==> config.mk <==
export PLATFORM = asap7
export DESIGN_NAME = hbm_loop_ctrl_flat
export DESIGN_NICKNAME = d
export VERILOG_FILES = /design/src/rtl/hbm_loop_ctrl_if.sv /design/src/rtl/hbm_loop_ctrl.sv /design/src/flat_wrapper.sv
export SDC_FILE = /design/constraint.sdc
export NUM_CORES = 1
export LEC_CHECK = 0
export ABC_AREA = 0
export BUFFER_PORTS_ARGS = -buffer_cell BUFx2_ASAP7_75t_R
export CORE_UTILIZATION = 53
export CORNER = TC
export DETAILED_ROUTE_END_ITERATION = 12
export PLACE_DENSITY = 0.79
export SYNTH_ARGS = -nofsm -noshare
export SYNTH_HDL_FRONTEND = slang
export SYNTH_SLANG_ARGS = --single-unit
==> constraint.sdc <==
# times in ps, capacitances in fF
create_clock -name sclk -period 347 [get_ports sclk]
set_clock_uncertainty 20 [all_clocks]
set_input_delay 69.4 -clock sclk [delete_from_list [all_inputs] [get_ports sclk]]
set_output_delay 69.4 -clock sclk [all_outputs]
set_load 5 [all_outputs]
==> src/rtl/hbm_loop_ctrl_if.sv <==
// Command/completion channel between the loop controller and the HBM channel stage.
interface hbm_loop_ctrl_if #(
  parameter int ADDR_W = 33
);
  logic              cmd_valid;
  logic              cmd_ready;
  logic              cmd_wr;
  logic [ADDR_W-1:0] cmd_addr;
  logic              rsp_valid;
  logic              rsp_err;

  modport master (output cmd_valid, cmd_wr, cmd_addr, input  cmd_ready, rsp_valid, rsp_err);
  modport slave  (input  cmd_valid, cmd_wr, cmd_addr, output cmd_ready, rsp_valid, rsp_err);
endinterface

==> src/rtl/hbm_loop_ctrl.sv <==
// HBM loop test controller: one write pass then one read pass of SIZE_LOOP commands,
// counting errored completions; started and aborted from a gpio control word.
module hbm_loop_ctrl #(
  parameter int SIZE_LOOP = 128,
  parameter int ADDR_W    = 33,
  parameter int ADDR_STEP = 4096
) (
  input  logic            sclk,
  input  logic            xdma_rstn,
  input  logic [31:0]     gpio,
  hbm_loop_ctrl_if.master cmd,
  output logic            busy,
  output logic            done,
  output logic            aborted,
  output logic [15:0]     err_cnt
);

  localparam int                CNT_W = 17;
  localparam logic [CNT_W-1:0]  LOOP_N = CNT_W'(SIZE_LOOP);
  localparam logic [CNT_W-1:0]  LAST   = CNT_W'(SIZE_LOOP - 1);
  localparam logic [ADDR_W-1:0] STEP   = ADDR_W'(ADDR_STEP);

  typedef enum logic [2:0] {S_IDLE, S_WR, S_RD, S_DONE, S_ABORT} state_t;

  state_t            state;
  logic [31:0]       gpio_q;
  logic              trig_q;
  logic              start_q;
  logic [ADDR_W-1:0] base;
  logic [CNT_W-1:0]  iss_cnt;
  logic [CNT_W-1:0]  cmp_cnt;

  logic              start;
  logic [ADDR_W-1:0] page_addr;
  logic              xfer;
  logic              rsp_ok;
  logic              pass_end;
  logic              stop;

  assign start     = gpio_q[1] & ~trig_q & gpio_q[0];
  assign page_addr = ADDR_W'({gpio_q[31:16], 12'h000});
  assign xfer      = cmd.cmd_valid & cmd.cmd_ready;
  assign rsp_ok    = cmd.rsp_valid & (cmp_cnt < LOOP_N);
  assign pass_end  = rsp_ok & (cmp_cnt == LAST);
  // An offered command is never retracted: abort waits for its transfer.
  assign stop      = ~gpio_q[0] & (~cmd.cmd_valid | cmd.cmd_ready);

  always_ff @(posedge sclk or negedge xdma_rstn) begin
    if (!xdma_rstn) begin
      state         <= S_IDLE;
      gpio_q        <= '0;
      trig_q        <= 1'b0;
      start_q       <= 1'b0;
      base          <= '0;
      iss_cnt       <= '0;
      cmp_cnt       <= '0;
      cmd.cmd_valid <= 1'b0;
      cmd.cmd_wr    <= 1'b0;
      cmd.cmd_addr  <= '0;
      busy          <= 1'b0;
      done          <= 1'b0;
      aborted       <= 1'b0;
      err_cnt       <= '0;
    end else begin
      gpio_q  <= gpio;
      trig_q  <= gpio_q[1];
      start_q <= start;
      case (state)
        S_IDLE: begin
          if (start_q) begin
            state         <= S_WR;
            base          <= page_addr;
            cmd.cmd_valid <= 1'b1;
            cmd.cmd_wr    <= 1'b1;
            cmd.cmd_addr  <= page_addr;
            busy          <= 1'b1;
            done          <= 1'b0;
            aborted       <= 1'b0;
            err_cnt       <= '0;
            iss_cnt       <= '0;
            cmp_cnt       <= '0;
          end
        end
        S_WR, S_RD: begin
          if (rsp_ok) begin
            cmp_cnt <= cmp_cnt + 1'b1;
            if (cmd.rsp_err && err_cnt != 16'hFFFF) err_cnt <= err_cnt + 16'd1;
          end
          if (xfer) begin
            iss_cnt <= iss_cnt + 1'b1;
            if (iss_cnt == LAST) cmd.cmd_valid <= 1'b0;
            else                 cmd.cmd_addr  <= cmd.cmd_addr + STEP;
          end
          if (stop) begin
            state         <= S_ABORT;
            cmd.cmd_valid <= 1'b0;
            cmd.cmd_wr    <= 1'b0;
            busy          <= 1'b0;
            aborted       <= 1'b1;
          end else if (pass_end) begin
            if (state == S_WR) begin
              state         <= S_RD;
              cmd.cmd_valid <= 1'b1;
              cmd.cmd_wr    <= 1'b0;
              cmd.cmd_addr  <= base;
              iss_cnt       <= '0;
              cmp_cnt       <= '0;
            end else begin
              state         <= S_DONE;
              cmd.cmd_valid <= 1'b0;
              cmd.cmd_wr    <= 1'b0;
              busy          <= 1'b0;
              done          <= 1'b1;
            end
          end
        end
        S_DONE:  if (!gpio_q[0]) state <= S_IDLE;
        S_ABORT: state <= S_IDLE;
        default: state <= S_IDLE;
      endcase
    end
  end

endmodule

==> src/flat_wrapper.sv <==
// flat-port wrapper written by rule: the top's interface ports become plain ports
module hbm_loop_ctrl_flat 
#(
  parameter int SIZE_LOOP = 128,
  parameter int ADDR_W    = 33,
  parameter int ADDR_STEP = 4096
)
  (sclk, xdma_rstn, gpio, busy, done, aborted, err_cnt, cmd_cmd_valid, cmd_cmd_wr, cmd_cmd_addr, cmd_cmd_ready, cmd_rsp_valid, cmd_rsp_err);
  hbm_loop_ctrl_if #(.ADDR_W(ADDR_W)) cmd_i ();
  input  logic sclk;
  input  logic xdma_rstn;
  input  logic [31:0] gpio;
  output logic busy;
  output logic done;
  output logic aborted;
  output logic [15:0] err_cnt;
  output wire logic [$bits(cmd_i.cmd_valid)-1:0] cmd_cmd_valid;
  output wire logic [$bits(cmd_i.cmd_wr)-1:0] cmd_cmd_wr;
  output wire logic [$bits(cmd_i.cmd_addr)-1:0] cmd_cmd_addr;
  input wire logic [$bits(cmd_i.cmd_ready)-1:0] cmd_cmd_ready;
  input wire logic [$bits(cmd_i.rsp_valid)-1:0] cmd_rsp_valid;
  input wire logic [$bits(cmd_i.rsp_err)-1:0] cmd_rsp_err;
  assign cmd_cmd_valid = cmd_i.cmd_valid;
  assign cmd_cmd_wr = cmd_i.cmd_wr;
  assign cmd_cmd_addr = cmd_i.cmd_addr;
  assign cmd_i.cmd_ready = cmd_cmd_ready;
  assign cmd_i.rsp_valid = cmd_rsp_valid;
  assign cmd_i.rsp_err = cmd_rsp_err;
  hbm_loop_ctrl #(.SIZE_LOOP(SIZE_LOOP), .ADDR_W(ADDR_W), .ADDR_STEP(ADDR_STEP)) u_core (.sclk(sclk), .xdma_rstn(xdma_rstn), .gpio(gpio), .cmd(cmd_i), .busy(busy), .done(done), .aborted(aborted), .err_cnt(err_cnt));
endmodule
==> results of run 1 <==
power by group:
part	switching, W	internal, W	total (W)
sequential	0.0000576	0.000419	0.000476
clock	0.000165	0.000258	0.000423
combinational	0.000414	0.000337	0.000751
flip-flops by register name (all words and copies together) (netlist names), 3 cells and up:
| signal | flops |
|---|---|
| u_core.cmd.cmd_addr | 21 |
| u_core.iss_cnt | 17 |
| u_core.err_cnt | 16 |
| u_core.gpio_q | 18 |
| u_core.state | 3 |
| u_core.base | 16 |
| u_core.cmp_cnt | 17 |
Yosys cell counts:
cell type | n | area share (%)
AND3x2_ASAP7_75t_R | 1 | 0.12
OAI21x1_ASAP7_75t_R | 28 | 3.8
OA21x2_ASAP7_75t_R | 22 | 2.6
AO22x1_ASAP7_75t_R | 1 | 0.15
AO31x2_ASAP7_75t_R | 1 | 0.27
AND2x2_ASAP7_75t_R | 15 | 1.5
AND3x1_ASAP7_75t_R | 23 | 2.3
AND4x2_ASAP7_75t_R | 1 | 0.14
NAND2x1_ASAP7_75t_R | 32 | 3.2
NOR2x1_ASAP7_75t_R | 25 | 2.5
OR2x2_ASAP7_75t_R | 16 | 1.6
AO221x1_ASAP7_75t_R | 14 | 2.4
TIEHIx1_ASAP7_75t_R | 1 | 0.051
TIELOx1_ASAP7_75t_R | 1 | 0.051
XNOR2x1_ASAP7_75t_R | 1 | 0.20
BUFx3_ASAP7_75t_R | 4 | 0.41
OA211x2_ASAP7_75t_R | 3 | 0.41
BUFx12f_ASAP7_75t_R | 1 | 0.30
AO32x1_ASAP7_75t_R | 1 | 0.14
XNOR2x2_ASAP7_75t_R | 19 | 3.5
BUFx6f_ASAP7_75t_R | 2 | 0.34
BUFx2_ASAP7_75t_R | 27 | 2.3
AND4x1_ASAP7_75t_R | 8 | 0.95
AOI21x1_ASAP7_75t_R | 6 | 0.81
OR4x2_ASAP7_75t_R | 1 | 0.14
AND5x1_ASAP7_75t_R | 3 | 0.41
OR3x1_ASAP7_75t_R | 35 | 3.6
OR4x1_ASAP7_75t_R | 23 | 2.7
DFFASRHQNx1_ASAP7_75t_R | 115 | 51
NAND3x1_ASAP7_75t_R | 2 | 0.37
INVx1_ASAP7_75t_R | 70 | 3.6
NOR3x1_ASAP7_75t_R | 5 | 0.93
OA31x2_ASAP7_75t_R | 1 | 0.25
AO21x2_ASAP7_75t_R | 1 | 0.12
AO21x1_ASAP7_75t_R | 23 | 2.3
XOR2x2_ASAP7_75t_R | 8 | 1.5
OAI22x1_ASAP7_75t_R | 15 | 2.5
OR5x1_ASAP7_75t_R | 6 | 0.81
timing repair:
item / in CTS / in global routing
pin swaps: 3 / 8
setup endpoints to repair: 4 / 15
setup buffers: 3 / 4
hold endpoints to repair: 46 / 12
gates resized for setup: 0 / 2
hold buffers: 45 / 12
area by class of cell:
cell class,instances,area (um^2),area share (%)
clock inverters,7,0.583,0.519
multi-input cells,340,36.6,32.5
flip-flops and latches,115,43.6,38.8
repair buffers,196,16.1,14.3
inverters,70,3.06,2.72
tie cells,127,5.55,4.94
well taps,92,2.68,2.39
clock buffers,23,4.27,3.80
tightest hold or removal path, cell delays in order:
cell                delay, ps
BUFx2_ASAP7_75t_R          13
BUFx2_ASAP7_75t_R          16
BUFx3_ASAP7_75t_R          19
BUFx6f_ASAP7_75t_R         30
kinds of logic (layout without fill, tap and decap cells):
kind of cell	count (synthesis)	count (layout)	share of synthesized area, %
AND/OR/NAND/NOR	196	196	21.4
AO/OA/AOI/OAI	116	116	15.8
XOR/XNOR	28	28	5.23
flip-flops	115	115	50.6
other	2	127	0.102
buffers and inverters	104	296	6.89
metal layers:
metal	up-vias	GRT usage (%)	part of all wire, %	wire [um]
M2	3651	21.8	32	569
M5	0	3.13	3.3	58
M7	-	0	0	0
M1	2396	-	-	-
M4	69	3.09	11	192
M6	0	0	0	0
M3	465	22.1	54	957
metrics by stage:
stage	cell area (um^2)	setup WS, ps	TNS (ps)	utilization (%)
finish	112	1.09	0	71.3
global route	112	-4.27	-8.81	71.3
CTS	111	2.76	0	70.5
detailed placement	103	-7.09	-39.3	65.2
global placement	103	-2.78	-9.69	65.2
floorplan	91.8	-11.3	-109	-
worst min path at each step:
stage                                 from                 endpoint  cells after the start
final                            xdma_rstn  u_core.cmd.cmd_addr[21]                      4
after global routing               gpio[1]         u_core.gpio_q[1]                      4
after CTS                         gpio[16]        u_core.gpio_q[16]                      3
after detailed placement  u_core.gpio_q[1]            u_core.trig_q                      1
after global placement    u_core.gpio_q[1]            u_core.trig_q                      1
after floorplan                  xdma_rstn           u_core.aborted                      0
==> impl_results.rst, run 1 <==
.. list-table::
   :header-rows: 1

   * - Metric
     - Value
   * - Detailed Routing Iterations Pass 1
     - 4
   * - Count of state elements after synthesis
     - 115
   * - Critical path data arrival time
     - 389 ps
   * - I/O Buffers
     - 64
   * - Yosys warnings
     - 1
   * - CP top delay family
     - simple AND/OR/NAND/NOR gates
   * - Clock buffer depth
     - 2
   * - Endpoint type of the worst setup path
     - flop
   * - Capture point of the worst path
     - u_core.iss_cnt[13]
   * - Post-route DRC violation count
     - 0
   * - Clock tree root buffer cell
     - BUFx4_ASAP7_75t_R
   * - Critical path start-end classification
     - reg -> reg
   * - Leading cell type in the layout, fill and taps excluded
     - BUFx2_ASAP7_75t_R
   * - Highest-count cells in the layout ignoring fill and taps
     - BUFx2_ASAP7_75t_R (122), DFFASRHQNx1_ASAP7_75t_R (115), TIEHIx1_ASAP7_75t_R (115)
   * - Least-Margin Pin Slew
     - 129 ps
   * - Synthesized instance count
     - 561
   * - Initial standard-cell utilization of the core
     - 54.7%
   * - Pin count of the biggest net entering global routing
     - 52
   * - Area growth from synthesis to final layout
     - 30.5%
   * - Cell Chain, Critical Path
     - OR4x1 -> OR3x1 -> OR5x1 -> OR4x1 -> XOR2x2 -> AND2x2
   * - IO Count
     - 91
   * - Worst hold slack
     - 16.7 ps
   * - WP buf/inv
     - 0
   * - Final hold violation count
     - 0
   * - Row cnt
     - 46
   * - GP Congestion
     - 0.583
   * - Setup-failing EPs final
     - 0
   * - Standard cell core area
     - 158 um^2
   * - Synth unique cells
     - 38
   * - Tightest slew margin relative to the limit
     - 59.7%
   * - Post-route clock period utilization
     - 99.7%
   * - Final WL
     - 1780 um
   * - Latest clock arrival within the worst-skew pair
     - 83 ps
   * - Net total in the final layout
     - 904
   * - Logic depth of the worst path, buffers included
     - 6
   * - CTS tree
     - built
   * - Global-route wire length before repair
     - 2860 um
   * - Hold crit path type
     - in -> async
   * - Worst-path clk slew
     - 14 ps
   * - Critical path peak fanout
     - 4
   * - WP data required
     - 390 ps
   * - Number of CTS-inserted buffers
     - 17
   * - Number of global-route vias before repair
     - 6222
   * - Status
     - finished clean
   * - Pwr per Cell Area
     - 14700 nW/um^2
   * - CTS HTree Levels
     - 4
   * - Number of fillers in the final layout
     - 702
   * - R2R Path Start
     - u_core.iss_cnt[3]
   * - Max Cap Violations
     - 0
   * - Syn Area/Cell
     - 0.154 um^2
   * - Aggregate global-route resource usage
     - 10.3%
   * - CP startpoint
     - u_core.iss_cnt[3]
   * - Global route overflow
     - 0
   * - Setup repair after global routing missed its margin
     - true
   * - Detailed-placement wirelength estimate
     - 1260 um
   * - Pleak
     - 88.0 nW
   * - Number of nets with antenna violations after detailed routing
     - 0
   * - Clock Sink Count
     - 115
   * - Avg WL per Cell
     - 1.83 um
   * - Post-synthesis cell area
     - 86.2 um^2
   * - Post-DR vias/cell
     - 6.78
   * - Worst reg2reg path endpoint
     - u_core.iss_cnt[13]
   * - Highest attainable clock frequency
     - 2890 MHz
   * - Full die area
     - 218 um^2
   * - Antenna fix cells
     - 0
   * - Peak VDD IR
     - 0.00436 V
   * - Fraction of the yosys area taken by sequential cells
     - 50.6%
   * - Final min period
     - 346 ps
   * - Via count
     - 6581
   * - Count of cells along the worst register-to-register path
     - 6
   * - Dpl cells
     - 876
   * - Largest stage delay on the critical path
     - 62 ps
   * - Fin cells
     - 970
   * - Startpoint types
     - flop
   * - Width of the die
     - 14.8 um
   * - Slew Viols, Final
     - 0
   * - Share of post-route cells with drive strength above 1
     - 36.2%
   * - Flop2flop setup slack
     - 1 ps
   * - Initial DRC count
     - 130
   * - Cell with the largest stage delay on the worst path
     - DFFASRHQNx1_ASAP7_75t_R
   * - Library cell appearing most often on the critical path
     - OR4x1_ASAP7_75t_R
   * - Die height
     - 14.8 um
   * - Total power
     - 0.00165 W
No activity file was read; power rests on OpenSTA's default activity.
==> inputs of run 2 (changes only) <==
--- a/config.mk
+++ b/config.mk
@@ -7,10 +7,10 @@
 export LEC_CHECK = 0
 export ABC_AREA = 0
 export BUFFER_PORTS_ARGS = -buffer_cell BUFx2_ASAP7_75t_R
-export CORE_UTILIZATION = 53
+export CORE_UTILIZATION = 50
 export CORNER = TC
 export DETAILED_ROUTE_END_ITERATION = 12
-export PLACE_DENSITY = 0.79
+export PLACE_DENSITY = 0.75
 export SYNTH_ARGS = -nofsm -noshare
 export SYNTH_HDL_FRONTEND = slang
 export SYNTH_SLANG_ARGS = --single-unit
==> run 2 against run 1 <==
The flow now finishes with violations (setup timing). Sequential power about the same. Count of clock-buffer cells in the layout up 2. First-iteration DRC count down 23%. Non-clock buffer count up 2. Setup slack worse by 1.5 ps. Critical endpoint is now u_core.iss_cnt[15].
==> impl_results.rst, run 2 (synthesis gave the netlist of run 1 again) <==
.. list-table::
   :header-rows: 1

   * - Metric
     - Value
   * - Net total in the final layout
     - 906 (was 904)
   * - M2 Use GR
     - 20.7% (was 21.8%)
   * - Worst Slack Setup Final
     - -0.393 ps (was 1.09 ps)
   * - Tightest slew margin relative to the limit
     - 55.3% (was 59.7%)
   * - Detailed Routing Iterations Pass 1
     - 4 (unchanged)
   * - Full die area
     - 229 um^2 (was 218 um^2)
   * - I/O Buffers
     - 64 (unchanged)
   * - Final WL
     - 1770 um (was 1780 um)
   * - Post-DR vias/cell
     - 6.53 (was 6.78)
   * - Post-route DRC violation count
     - 0 (unchanged)
   * - Status
     - finished with violations (was finished clean)
   * - Flop2flop setup slack
     - -0.4 ps (was 1 ps)
   * - Aggregate global-route resource usage
     - 9.68% (was 10.3%)
   * - Global route overflow
     - 0 (unchanged)
   * - Startpoint types
     - flop (unchanged)
   * - Highest-count cells in the layout ignoring fill and taps
     - BUFx2_ASAP7_75t_R (122), DFFASRHQNx1_ASAP7_75t_R (115), TIEHIx1_ASAP7_75t_R (115) (unchanged)
   * - Row cnt
     - 48 (was 46)
   * - Setup repair after global routing missed its margin
     - true (unchanged)
   * - GP Congestion
     - 0.580 (was 0.583)
   * - Worst reg2reg path endpoint
     - u_core.iss_cnt[15] (was u_core.iss_cnt[13])
   * - Area growth from synthesis to final layout
     - 31.3% (was 30.5%)
   * - Via count
     - 6381 (was 6581)
   * - Width of the die
     - 15.1 um (was 14.8 um)
   * - Detailed-placement wirelength estimate
     - 1260 um (about the same)
   * - Worst hold slack
     - 17.7 ps (was 16.7 ps)
   * - Hold crit path type
     - in -> reg (was in -> async)
   * - IO Count
     - 91 (unchanged)
   * - Dpl cells
     - 881 (was 876)
   * - Number of global-route vias before repair
     - 6043 (was 6222)
   * - Slew Viols, Final
     - 0 (unchanged)
   * - Final min period
     - 347 ps (was 346 ps)
   * - Latest clock arrival within the worst-skew pair
     - 83 ps (about the same)
   * - R2R Path Start
     - u_core.iss_cnt[3] (unchanged)
   * - M4 routing resource usage after global routing
     - 2.86% (was 3.09%)
   * - Capture point of the worst path
     - u_core.iss_cnt[15] (was u_core.iss_cnt[13])
   * - Endpoint type of the worst setup path
     - flop (unchanged)
   * - Clock tree root buffer cell
     - BUFx4_ASAP7_75t_R (unchanged)
   * - Initial DRC count
     - 100 (was 130)
   * - Worst-path clk slew
     - 15 ps (was 14 ps)
   * - Count of cells along the worst register-to-register path
     - 6 (unchanged)
   * - Critical path start-end classification
     - reg -> reg (unchanged)
   * - Global-route wire length before repair
     - 2870 um (was 2860 um)
   * - Highest attainable clock frequency
     - 2880 MHz (was 2890 MHz)
   * - CTS tree
     - built (unchanged)
   * - Clock Sink Count
     - 115 (unchanged)
   * - Share of post-route cells with drive strength above 1
     - 36.9% (was 36.2%)
   * - Fin cells
     - 977 (was 970)
   * - Initial standard-cell utilization of the core
     - 50.9% (was 54.7%)
   * - Pin count of the biggest net entering global routing
     - 50 (was 52)
   * - Critical path peak fanout
     - 4 (unchanged)
   * - Pleak
     - 88.8 nW (was 88.0 nW)
   * - Standard cell core area
     - 169 um^2 (was 158 um^2)
   * - Pwr per Cell Area
     - 14800 nW/um^2 (was 14700 nW/um^2)
   * - M3 GRT Util
     - 20.7% (was 22.1%)
   * - Setup-failing EPs final
     - 1 (was 0)
   * - Clock buffer depth
     - 2 (unchanged)
   * - Antenna fix cells
     - 0 (unchanged)
   * - Avg WL per Cell
     - 1.81 um (was 1.83 um)
   * - Number of nets with antenna violations after detailed routing
     - 0 (unchanged)
   * - Max Cap Violations
     - 0 (unchanged)
   * - CTS HTree Levels
     - 4 (unchanged)
   * - WP data required
     - 390 ps (about the same)
   * - Least-Margin Pin Slew
     - 143 ps (was 129 ps)
   * - Layer carrying the most global-route usage
     - M3 (unchanged)
   * - Peak VDD IR
     - 0.00539 V (was 0.00436 V)
   * - Post-route clock period utilization
     - 100% (was 99.7%)
   * - Register name with the most flops
     - u_core.cmd.cmd_addr (unchanged)
   * - Number of CTS-inserted buffers
     - 17 (unchanged)
   * - Critical path data arrival time
     - 390 ps (was 389 ps)
   * - Failing checks
     - setup timing
   * - Die height
     - 15.1 um (was 14.8 um)
   * - CP startpoint
     - u_core.iss_cnt[3] (unchanged)
   * - Number of fillers in the final layout
     - 811 (was 702)
   * - Final hold violation count
     - 0 (unchanged)
   * - Top Registers
     - u_core.cmd.cmd_addr: 21 flops, u_core.gpio_q: 18 flops (unchanged)
   * - Leading cell type in the layout, fill and taps excluded
     - BUFx2_ASAP7_75t_R (unchanged)
   * - Max FFs per register
     - 21 (unchanged)
[run 2: metal layers]
metal	part of all wire (%)	routed length, um
M7	0	0
M6	0	0
M5	3.0	54
M4	9.6	171
M3	54	952
M2	34	595
[run 2: through the flow]
| stage | TNS, ps | util, % | area (um^2) | worst slack (ps) | total power [W] |
|---|---|---|---|---|---|
| after CTS | -2.51 | 66.3 | 112 | -1.60 | 0.00167 |
| final | -0.393 | 66.8 | 113 | -0.393 | 0.00168 |
| after floorplan | -109 | - | 91.8 | -11.3 | 0.00101 |
| after detailed placement | -106 | 60.7 | 103 | -6.57 | 0.00122 |
| after global routing | -10.0 | 66.8 | 113 | -4.79 | 0.00173 |
| after global placement | -15.0 | 60.7 | 103 | -2.01 | 0.00120 |
[run 2: power breakdown]
group | switching [W] | internal, W | total, W
Sequential | 0.0000566 | 0.000419 | 0.000475
Clock | 0.000163 | 0.000280 | 0.000443
Combinational | 0.000419 | 0.000339 | 0.000758
Total | 0.000638 | 0.00104 | 0.00168
[run 2: what timing repair did]
item	4_1_cts	5_1_grt
setup endpoints to repair	15	10
endpoints found under the hold margin	49	2
pin swaps	6	2
setup buffers	0	8
gates resized for setup	3	4
hold buffers	56	1
[run 2: worst max-delay path, stage by stage (launching register included)]
cell and delay [ps]:
DFFASRHQNx1_ASAP7_75t_R 62, OR4x2_ASAP7_75t_R 57, OR3x1_ASAP7_75t_R 41, OR5x1_ASAP7_75t_R 52
OR4x1_ASAP7_75t_R 42, XOR2x2_ASAP7_75t_R 34, AND2x2_ASAP7_75t_R 19
[run 2: how the worst min path moves through the flow]
stage                     start                end  slack (ps)  cells after the start
4_1_cts               xdma_rstn    u_core.base[23]           2                      3
5_1_grt                gpio[25]  u_core.gpio_q[25]          13                      4
3_3_place_gp   u_core.gpio_q[1]      u_core.trig_q          30                      1
3_5_place_dp   u_core.gpio_q[1]      u_core.trig_q          31                      1
6_report               gpio[24]  u_core.gpio_q[24]          18                      4
2_1_floorplan         xdma_rstn     u_core.aborted          28                      0
[run 2: area by class of cell]
class | count | area [um^2] | share of cell area, %
clock buffers | 25 | 4.68 | 4.14
repair buffers | 198 | 16.2 | 14.3
inverters | 70 | 3.08 | 2.72
clock inverters | 6 | 0.481 | 0.425
flip-flops and latches | 115 | 43.6 | 38.5
well taps | 96 | 2.80 | 2.47
multi-input cells | 340 | 36.8 | 32.5
tie cells | 127 | 5.55 | 4.91
